==> src/rtl/mem_arbiter.sv <==
// mem_arbiter: shares one RAM port between instruction fetch and data
// load/store. The grant FSM moves IDLE -> GRANT -> RESP. Ties go to the side
// that was not served last. A watchdog aborts a grant that never sees ACCESS.
// All outputs decode from registered state only.
module mem_arbiter #(
    parameter int WORD_W  = 32,
    parameter int TIMEOUT = 15
) (
    input  logic              CLK,
    input  logic              nRST,
    input  logic              iREN,
    input  logic [WORD_W-1:0] iaddr,
    input  logic              dREN,
    input  logic              dWEN,
    input  logic [WORD_W-1:0] daddr,
    input  logic [WORD_W-1:0] dstore,
    output logic              iwait,
    output logic [WORD_W-1:0] iload,
    output logic              dwait,
    output logic [WORD_W-1:0] dload,
    output logic              err,
    output logic              ramREN,
    output logic              ramWEN,
    output logic [WORD_W-1:0] ramaddr,
    output logic [WORD_W-1:0] ramstore,
    input  logic [WORD_W-1:0] ramload,
    input  logic [1:0]        ramstate
);

    localparam int CNT_W = $clog2(TIMEOUT + 1);
    localparam logic [CNT_W-1:0] CNT_LAST = CNT_W'(TIMEOUT - 1);
    localparam logic [CNT_W-1:0] CNT_MAX  = CNT_W'(TIMEOUT);

    localparam logic OWN_INST = 1'b0;
    localparam logic OWN_DATA = 1'b1;
    localparam logic KIND_READ  = 1'b0;
    localparam logic KIND_WRITE = 1'b1;

    localparam logic [1:0] RAM_ACCESS = 2'd2;
    localparam logic [1:0] RAM_ERROR  = 2'd3;

    typedef enum logic [1:0] {
        S_IDLE  = 2'd0,
        S_GRANT = 2'd1,
        S_RESP  = 2'd2
    } state_t;

    state_t            state_q, state_d;
    logic              owner_q;
    logic              kind_q;
    logic              last_grant_q;
    logic [CNT_W-1:0]  cnt_q;
    logic [WORD_W-1:0] addr_q;
    logic [WORD_W-1:0] store_q;
    logic [WORD_W-1:0] iload_q;
    logic [WORD_W-1:0] dload_q;
    logic              err_q;

    // Arbitration and completion decode shared by the FSM and the datapath.
    logic i_req, d_req, grant_valid, grant_owner;
    logic access_hit, abort_hit;

    // Pick the requester: an uncontested side wins, a tie goes away from last_grant.
    always_comb begin
        i_req       = iREN;
        d_req       = dREN | dWEN;
        grant_valid = i_req | d_req;
        grant_owner = OWN_INST;
        if (i_req && d_req) begin
            grant_owner = (last_grant_q == OWN_DATA) ? OWN_INST : OWN_DATA;
        end else if (d_req) begin
            grant_owner = OWN_DATA;
        end
        access_hit = (state_q == S_GRANT) && (ramstate == RAM_ACCESS);
        abort_hit  = (state_q == S_GRANT) && (ramstate != RAM_ACCESS) &&
                     ((ramstate == RAM_ERROR) || (cnt_q == CNT_LAST));
    end

    // State register.
    always_ff @(posedge CLK) begin
        if (!nRST) begin
            state_q <= S_IDLE;
        end else begin
            state_q <= state_d;
        end
    end

    // Next-state logic: RESP always lasts exactly one cycle.
    always_comb begin
        state_d = state_q;
        case (state_q)
            S_IDLE:  if (grant_valid) state_d = S_GRANT;
            S_GRANT: if (access_hit || abort_hit) state_d = S_RESP;
            S_RESP:  state_d = S_IDLE;
            default: state_d = S_IDLE;
        endcase
    end

    // Output decode from registered state only.
    always_comb begin
        ramREN = 1'b0;
        ramWEN = 1'b0;
        iwait  = 1'b1;
        dwait  = 1'b1;
        err    = 1'b0;
        case (state_q)
            S_GRANT: begin
                ramREN = (kind_q == KIND_READ);
                ramWEN = (kind_q == KIND_WRITE);
            end
            S_RESP: begin
                iwait = (owner_q != OWN_INST);
                dwait = (owner_q != OWN_DATA);
                err   = err_q;
            end
            default: ;
        endcase
    end

    // Transaction latches, watchdog counter, load capture and fairness flag.
    always_ff @(posedge CLK) begin
        if (!nRST) begin
            owner_q      <= OWN_INST;
            kind_q       <= KIND_READ;
            last_grant_q <= OWN_DATA;
            cnt_q        <= '0;
            addr_q       <= '0;
            store_q      <= '0;
            iload_q      <= '0;
            dload_q      <= '0;
            err_q        <= 1'b0;
        end else begin
            if (state_q == S_IDLE && grant_valid) begin
                owner_q <= grant_owner;
                kind_q  <= (grant_owner == OWN_DATA && dWEN) ? KIND_WRITE : KIND_READ;
                addr_q  <= (grant_owner == OWN_DATA) ? daddr : iaddr;
                if (grant_owner == OWN_DATA) begin
                    store_q <= dstore;
                end
                cnt_q   <= '0;
            end
            if (state_q == S_GRANT && ramstate != RAM_ACCESS && cnt_q != CNT_MAX) begin
                cnt_q <= cnt_q + 1'b1;
            end
            if (access_hit) begin
                if (owner_q == OWN_INST) begin
                    iload_q <= ramload;
                end else if (kind_q == KIND_READ) begin
                    dload_q <= ramload;
                end
                err_q        <= 1'b0;
                last_grant_q <= owner_q;
            end else if (abort_hit) begin
                err_q        <= 1'b1;
                last_grant_q <= owner_q;
            end
        end
    end

    assign iload    = iload_q;
    assign dload    = dload_q;
    assign ramaddr  = addr_q;
    assign ramstore = store_q;

endmodule

==> config.mk <==
export PLATFORM = asap7
export DESIGN_NAME = mem_arbiter
export DESIGN_NICKNAME = d
export VERILOG_FILES = /design/src/rtl/mem_arbiter.sv
export SDC_FILE = /design/constraint.sdc
export NUM_CORES = 1
export LEC_CHECK = 0
export BUFFER_PORTS_ARGS = -buffer_cell BUFx2_ASAP7_75t_R
export CORE_ASPECT_RATIO = 1.75
export CORE_MARGIN = 2.5
export CORE_UTILIZATION = 51
export CORNER = TC
export CTS_CLUSTER_DIAMETER = 30
export DETAILED_ROUTE_END_ITERATION = 6
export GPL_TIMING_DRIVEN = 0
export MAX_ROUTING_LAYER = M5
export PLACE_DENSITY = 0.8
export SYNTH_ARGS = -nofsm -noshare
export SYNTH_HDL_FRONTEND = slang
export SYNTH_SLANG_ARGS = --single-unit
==> constraint.sdc <==
# times in ps, capacitances in fF
create_clock -name CLK -period 310 [get_ports CLK]
set_input_delay 31 -clock CLK [delete_from_list [all_inputs] [get_ports CLK]]
set_output_delay 31 -clock CLK [all_outputs]
set_load 2 [all_outputs]
==> flow_summary_export.csv, run 1 <==
group,metric,value,unit
floorplan,fp.dieH,22.5,um
layout,final_common_cell,"BUFx2",
floorplan,fp.dieW,15.0,um
timing,setup_viol,0,
synth,netlist_area,89.7,sq um
timing,period_needed,280,ps
worst_setup_path,worstPathRequired,279,ps
synth,yosysTopAreaCellShare,0.448,
worst_setup_path,cp_top_family,"flip-flops",
routing,firstDrtPassIters,4,
routing,route.detailed.drc,0,
worst_setup_path,path_class,"flop to output pin",
clock_network,cts-buffers-inserted,17,
timing,final-hold-violation-count,0,
timing,finalSetupTns,0,ps
synth,synth_nets,845,
clock_network,ctsResizeCount,0,
layout,finalInstanceArea,129,sq um
layout,layout_common_cells,"BUFx2, OA211x2, INVx1",
worst_setup_path,worstPathMaxFanout,7,
floorplan,fp.dieArea,339,sq um
power,ir_drop,7460,uV
synth,synth-seq-cells,138,
global_routing,grt_pass1_vias,7711,
min_path,worstHoldPathType,"input pin to flop",
placed_design,portBuffers,266,
routing,totalWireLength,2.94,mm
worst_setup_path,cp-end-kind,"output pin",
worst_setup_path,path_cells,"INVx1, OR3x1, BUFx2",
worst_setup_path,startpoint_type,"flop",
layout,drive_above_1_share,0.619,
worst_setup_path,cp.arrival,249,ps
routing,ant_nets,0,
floorplan,start_util,0.523,
worst_setup_path,crit_buf_inv,2,
global_routing,grt_max_degree,17,
synth,synth-async-reset-ratio,0,
timing,finalCritPeriodShare,0.903,
timing,worstMarginPinSlew,61.5,ps
worst_setup_path,rrSetupSlack,52,ps
placed_design,dpl_worst_slack,54.1,ps
routing,drtIter0Drc,252,
clock_network,cts_tree,"done",
global_routing,grt_pass1_wl,4.28,mm
timing,worst_slack,30.0,ps
layout,num_antenna_cells,0,
clock_network,cts_root_buf,"BUFx4",
outcome,status,"complete, no violations",
timing,slew_headroom,0.808,
min_path,hold_start,"ramstate[1]",
synth,ys_warn_count,1,
placed_design,gp_congestion,0.627,
synth,yosysTopAreaCell,"DFFHQNx1",
worst_setup_path,critPathSlowestCell,"DFFHQNx1",
synth,synth_seq_area_share,0.448,
floorplan,rows,64,
routing,vias_per_cell,6.43,
synth,synthFlopType,"DFFHQNx1",
global_routing,globalRouteOverflowTotal,0,
worst_setup_path,r2r_cells,6,
synth,synth_cell_type_count,25,
placed_design,post_dp_cell_area,113,sq um
clock_network,clock-sinks,138,
floorplan,ios,268,
min_path,whs_path_depth,4,
global_routing,grt_usage,0.131,
synth,synthCells,710,
power,powerDensity,12200,nW/um^2
timing,fin_skew,5.13,ps
floorplan,core,172,sq um
power,power_leakage,125,nW
worst_setup_path,timing.rr.start,"state_q[1]",
min_path,min_to,"state_q[1]",
worst_setup_path,cpPeakStageDelay,75,ps
timing,holdWs,3.52,ps
routing,wire_per_inst,2.32,um
clock_network,ctsLongestPathBuffers,2,
synth,avgSynthCellArea,0.126,sq um
job,maxCapViolCount,0,
routing,detailroute.via_count,8155,
clock_network,post_cts.repair.setup_buffers,0,
timing,rsz0062_at_grt,"false",
clock_network,htreeDepth,4,
timing,fmax,3570,MHz
timing,slew_violations,0,
synth,netlist_top_cells_area,"DFFHQNx1, OA211x2, INVx1, NAND2x1, OR3x1",
placed_design,dp.final_hpwl,2.26,mm
layout,finalNetCount,1264,
layout,area_delta_synth_final,44.2,%
clock_network,path_clk_slew,16,ps
clock_network,clock_latency,84,ps
worst_setup_path,r2r_end,"dload[5]",
area by class of cell:
| type | instances | area [sq um] |
|---|---|---|
| clock inverters | 6 | 0.831 |
| repair buffers | 400 | 29.2 |
| plain buffers | 60 | 5.19 |
| multi-input cells | 371 | 38.1 |
| fillers | 856 | 42.3 |
| inverters | 141 | 6.21 |
| flip-flops and latches | 138 | 40.2 |
| well taps | 128 | 3.73 |
| clock buffers | 25 | 5.93 |
cell usage after synthesis (2+ instances only):
cell,count
OR2x2,32
AND2x2,8
OR3x1,35
OA21x2,7
AOI211x1,3
BUFx6f,7
DFFHQNx1,138
AO21x1,33
BUFx3,18
OAI21x1,3
BUFx2,34
NAND2x1,68
AOI21x1,2
AND3x1,5
OA211x2,163
NOR2x1,6
INVx1,140
state kept, by name (all words and copies together) (netlist names):
register	count
ramstore	32
kind_q	1
last_grant_q	1
iload	32
ramaddr	32
owner_q	1
state_q	2
err_q	1
cnt_q	4
dload	32
where the power goes:
group,switching [mW],internal [mW]
Sequential,0.0219,0.586
Combinational,0.150,0.167
Clock,0.230,0.419
Total,0.402,1.17
worst max-delay path by stage:
stage | to | cells past startpoint | slack [ps] | start
floorplan | iload[23] | 7 | 69 | state_q[1]
global placement | dload[4] | 6 | 54 | state_q[1]
detailed placement | dload[20] | 6 | 54 | state_q[1]
CTS | dwait | 3 | 29 | state_q[0]
global route | dwait | 3 | 18 | state_q[0]
finish | dwait | 3 | 30 | state_q[0]
metrics by stage:
step                power (mW)  std cells   util
global placement         0.908       1104  0.657
finish                    1.57       1269  0.754
CTS                       1.58       1267  0.753
floorplan                0.811        710      -
detailed placement       0.910       1104  0.657
global route              1.61       1269  0.754
cell families (layout without fill, tap and decap cells):
family	Yosys count	count (layout)	synth area share
flip-flops	138	138	0.448
AO/OA/AOI/OAI	213	213	0.269
XOR/XNOR	1	1	0.00179
AND/OR/NAND/NOR	157	157	0.154
buffers and inverters	201	632	0.127
tightest hold or removal path, stage by stage:
cell	delay (ps)
BUFx2	15
BUFx2	19
AO31x2	18
AND3x1	18
timing repair:
| action | in CTS | in global routing |
|---|---|---|
| hold buffers | 132 | 2 |
| endpoints found under the setup margin | 0 | 0 |
| hold endpoints to repair | 136 | 2 |
per-layer routing:
metal  global-route usage  share of wire  vias to the layer above  wire length (um)
M7                      -              0                        -                 0
M2                  0.171           0.31                     4189               904
M4                 0.0506           0.11                      174               332
M1                      -              -                     3206                 -
M5                 0.0548          0.087                        0               255
M6                      -              0                        0                 0
M3                  0.214           0.49                      586              1440
(Power assumes the default switching activity.)
==> inputs of run 2 (changes only) <==
Settings changed: SETUP_SLACK_MARGIN from default to 2.0.
Clock period 310 ps to 290 ps, I/O delays scaled along.
==> flow_summary_export.csv, run 2 (same netlist as run 1, synthesis figures left out) <==
group,metric,value,unit
outcome,status,"complete, no violations",
floorplan,core,172,sq um
clock_network,htreeDepth,4,
layout,seq_area,40.3,sq um
placed_design,dpl_worst_slack,34.1,ps
worst_setup_path,cpPeakStageDelay,74,ps
timing,period_needed,271,ps
layout,multi_input_comb_area,38.1,sq um
global_routing,grt_pass1_vias,7735,
timing,slew_violations,0,
layout,finalNetCount,1265,
worst_setup_path,r2r_cells,6,
worst_setup_path,worstPathRequired,261,ps
global_routing,grt_max_degree,17,
routing,firstDrtPassIters,4,
clock_network,post_cts.repair.setup_buffers,0,
routing,wire_per_inst,2.32,um
timing,finalSetupTns,0,ps
timing,slew_headroom,0.804,
power,power,1.68,mW
worst_setup_path,path_depth,3,
timing,fmax,3690,MHz
placed_design,portBuffers,266,
layout,fillCellCount,856,
global_routing,grt_usage,0.132,
timing,final-hold-violation-count,0,
worst_setup_path,crit_buf_inv,2,
worst_setup_path,path_class,"flop to output pin",
timing,rsz0062_at_grt,"false",
floorplan,fp.dieW,15.0,um
power,power_leakage,125,nW
worst_setup_path,worstSetupEndpoint,"ramREN",
layout,final_common_cell,"BUFx2",
worst_setup_path,timing.rr.start,"state_q[1]",
routing,route.detailed.drc,0,
power,ir_drop,7990,uV
timing,worst_slack,19.0,ps
routing,vias_per_cell,6.44,
layout,layout_common_cells,"BUFx2, OA211x2, INVx1",
routing,ant_nets,0,
floorplan,rows,64,
job,maxCapViolCount,0,
timing,worstMarginPinSlew,62.7,ps
clock_network,cts_tree,"done",
timing,setup_viol,0,
routing,drtIter0Drc,221,
clock_network,path_clk_slew,16,ps
worst_setup_path,r2r_end,"dload[5]",
clock_network,cts_root_buf,"BUFx4",
clock_network,clock_latency,84,ps
min_path,worstHoldPathType,"input pin to flop",
placed_design,dp.final_hpwl,2.26,mm
worst_setup_path,path_cells,"INVx1, AND3x1, BUFx2",
layout,area_delta_synth_final,44.3,%
routing,totalWireLength,2.95,mm
global_routing,globalRouteOverflowTotal,0,
worst_setup_path,cp_top_family,"flip-flops",
floorplan,fp.dieH,22.5,um
clock_network,cts-buffers-inserted,17,
power,powerDensity,13000,nW/um^2
timing,finalCritPeriodShare,0.935,
layout,num_antenna_cells,0,
worst_setup_path,crit_start,"state_q[0]",
layout,drive_above_1_share,0.620,
floorplan,start_util,0.523,
global_routing,grt_pass1_wl,4.31,mm
placed_design,post_dp_cell_area,113,sq um
worst_setup_path,critPathSlowestCell,"DFFHQNx2",
layout,postLayoutCoreUtil,0.754,
placed_design,gp_congestion,0.627,
worst_setup_path,rrSetupSlack,32,ps
clock_network,ctsLongestPathBuffers,2,
clock_network,clock-sinks,138,
worst_setup_path,cp-end-kind,"output pin",
routing,detailroute.via_count,8177,
layout,finalInstanceArea,129,sq um
worst_setup_path,worstPathMaxFanout,7,
timing,fin_skew,5.00,ps
worst_setup_path,startpoint_type,"flop",
floorplan,fp.dieArea,339,sq um
worst_setup_path,cp.arrival,242,ps
floorplan,ios,268,
==> run 2: what timing repair did <==
action / 4_1_cts / 5_1_grt
resized for setup: 0 / 1
hold endpoints to repair: 137 / 0
setup endpoints to repair: 0 / 2
hold buffers: 135 / 0
==> run 2: how the worst min path moves through the flow <==
stage | startpoint | to | slack (ps) | depth (start not counted)
6_report | nRST | kind_q | 5 | 4
5_1_grt | nRST | kind_q | 2 | 4
4_1_cts | nRST | kind_q | 3 | 4
3_5_place_dp | nRST | last_grant_q | 58 | 2
3_3_place_gp | nRST | last_grant_q | 58 | 2
2_1_floorplan | ramload[0] | iload[0] | 48 | 1
==> run 2: stage by stage <==
| stage | instances | hold slack (ps) |
|---|---|---|
| 6_report | 1270 | 4.74 |
| 5_1_grt | 1270 | 1.60 |
| 4_1_cts | 1270 | 2.59 |
| 3_5_place_dp | 1104 | 57.9 |
| 3_3_place_gp | 1104 | 58.3 |
| 2_1_floorplan | 710 | 48.4 |
==> run 2: tightest hold or removal path, cell delays in order <==
cell	delay (ps)
BUFx2	15
BUFx2	18
BUFx2	20
AND2x2	20
==> run 2: area by class of cell <==
class / count / share of cell area
inverter: 141 / 0.0480
sequential: 138 / 0.311
tap: 128 / 0.0288
buffer: 60 / 0.0401
timing repair buffer: 401 / 0.226
multi-input combinational: 371 / 0.294
clock buffer: 25 / 0.0458
clock inverter: 6 / 0.00642
==> run 2: per-layer routing <==
layer / global-route usage / wire length, um / share of wire
M2: 0.172 / 904 / 0.31
M3: 0.215 / 1460 / 0.49
M4: 0.0513 / 336 / 0.11
M5: 0.0549 / 255 / 0.086
M6: - / 0 / 0
M7: - / 0 / 0
==> run 2: where the power goes <==
group	internal, mW	switching, mW	leakage [nW]
Sequential	0.626	0.0235	30.8
Combinational	0.179	0.160	84.4
Clock	0.448	0.247	9.90
Total	1.25	0.430	125
==> inputs of run 3 (changes only) <==
Settings changed: BUFFER_PORTS_ARGS -buffer_cell BUFx2_ASAP7_75t_R to default, CORE_UTILIZATION 51 to 58, DONT_BUFFER_PORTS from default to 1, PLACE_DENSITY 0.8 to 0.74.
==> flow_summary_export.csv, run 3 (same netlist as run 1, synthesis figures left out) <==
group,metric,value,unit
outcome,status,"complete, no violations",
layout,drive_above_1_share,0.554,
layout,postLayoutCoreUtil,0.765,
clock_network,hold_buffers,173,
worst_setup_path,worstPathMaxFanout,10,
floorplan,ios,268,
worst_setup_path,cpPeakStageDelay,54,ps
timing,final-hold-violation-count,0,
timing,worst_slack,18.3,ps
timing,finalCritPeriodShare,0.937,
routing,wire_per_inst,2.55,um
layout,finalNetCount,1098,
clock_network,cts_root_buf,"BUFx4",
worst_setup_path,r2r_end,"iload[29]",
placed_design,post_dp_cell_area,93.2,sq um
worst_setup_path,crit_buf_inv,5,
placed_design,dp.cells,830,
timing,slew_headroom,0.810,
power,p_int,1.11,mW
global_routing,grt_pass1_wl,3.93,mm
clock_network,cts_tree,"done",
placed_design,dpl_worst_slack,32.2,ps
power,ir_drop,5450,uV
timing,worstMarginPinSlew,60.8,ps
job,maxCapViolCount,0,
clock_network,ctsResizeCount,0,
floorplan,core,151,sq um
clock_network,cts-buffers-inserted,17,
routing,vias_per_cell,6.90,
routing,ant_nets,0,
placed_design,gp_congestion,0.648,
layout,layout_common_cells,"BUFx2, OA211x2, INVx1",
layout,area_delta_synth_final,29.1,%
layout,fin_cells,1095,
timing,finalSetupTns,0,ps
timing,period_needed,272,ps
power,power.switching,420,uW
layout,final_common_cell,"BUFx2",
placed_design,dp.final_hpwl,2.10,mm
timing,fin_skew,5.03,ps
worst_setup_path,path_depth,8,
clock_network,post_cts.repair.setup_buffers,0,
global_routing,grt_pass1_vias,6970,
worst_setup_path,timing.rr.start,"state_q[1]",
clock_network,ctsLongestPathBuffers,2,
worst_setup_path,critPathSlowestCell,"DFFHQNx1",
floorplan,fp.dieW,14.4,um
power,power,1.53,mW
power,powerDensity,13200,nW/um^2
worst_setup_path,path_class,"flop to flop",
worst_setup_path,worstPathRequired,358,ps
power,power_frac_seq,0.426,
routing,wl_m2,801,um
timing,setup_viol,0,
global_routing,grt_usage,0.132,
clock_network,clock_latency,82,ps
routing,firstDrtPassIters,7,
layout,num_antenna_cells,0,
clock_network,htreeDepth,4,
worst_setup_path,startpoint_type,"flop",
timing,fmax,3680,MHz
power,power_leakage,109,nW
timing,slew_violations,0,
routing,drtIter0Drc,211,
worst_setup_path,cp.arrival,340,ps
placed_design,portBuffers,0,
worst_setup_path,crit_start,"state_q[1]",
floorplan,fp.dieH,21.5,um
power,pwr-share-clk,0.376,
global_routing,globalRouteOverflowTotal,0,
routing,detailroute.via_count,7559,
worst_setup_path,r2r_cells,8,
clock_network,path_clk_slew,15,ps
floorplan,rows,60,
routing,routed-wl-m4,393,um
global_routing,grt_max_degree,17,
timing,rsz0062_at_grt,"false",
timing,holdWs,8.25,ps
routing,totalWireLength,2.79,mm
worst_setup_path,worstSetupEndpoint,"iload[29]",
routing,route.detailed.drc,0,
worst_setup_path,worst_path_most_repeated_cell,"BUFx6f",
clock_network,clock-sinks,138,
min_path,worstHoldPathType,"input pin to flop",
routing,m3_length,1.35,mm
power,switching_share,0.275,
worst_setup_path,cp-end-kind,"flop",
floorplan,start_util,0.593,
worst_setup_path,path_cells,"BUFx6f, INVx4, OR5x2, BUFx6f, BUFx4f, NAND2x1, OA211x2, BUFx2",
worst_setup_path,rrSetupSlack,18,ps
power,p_comb_frac,0.197,
layout,finalInstanceArea,116,sq um
floorplan,fp.dieArea,309,sq um
worst_setup_path,cp_top_family,"buffers and inverters",
run 3: cell types whose count changed in the layout (fill, tap and decap cells not counted), sizes merged:
cell,change
INV,+4
BUF,-171
run 3: worst min path at each step:
stage                              to  cells after the start   startpoint  slack (ps)
final                        cnt_q[1]                      4         iREN           8
after detailed placement    iload[14]                      1  ramload[14]          49
after global routing         cnt_q[1]                      4         iREN           6
after floorplan              iload[0]                      1   ramload[0]          48
after global placement       iload[8]                      1   ramload[8]          49
after CTS                 ramaddr[14]                      2    iaddr[14]         -18
run 3: power by group through the flow:
stage	Clock, mW	Combinational, mW	Sequential (mW)
2_1_floorplan	0	0.203	0.665
3_3_place_gp	0	0.231	0.667
3_5_place_dp	0	0.233	0.668
4_1_cts	0.577	0.282	0.650
5_1_grt	0.593	0.313	0.652
6_report	0.574	0.301	0.650
run 3: layer usage:
layer  GRT usage  up-vias  part of all wire
M3         0.211      588              0.48
M5        0.0560        0             0.088
M7             -        -                 0
M4        0.0639      179              0.14
M2         0.164     3918              0.29
M1             -     2874                 -
M6             -        0                 0
run 3: cell type report:
type	instances	area, sq um
fillers	678	35.5
well taps	120	3.50
plain buffers	60	5.19
multi-input cells	371	38.1
inverters	141	6.21
clock inverters	10	1.18
clock buffers	21	4.33
repair buffers	234	17.1
flip-flops and latches	138	40.2
run 3: worst register-to-register path, delay by kind of cell (launching register included):
kind / cells / stage delay, ps
buf+inv: 5 / 107
simple gates: 2 / 69
compound gates: 1 / 28
flops: 1 / 54
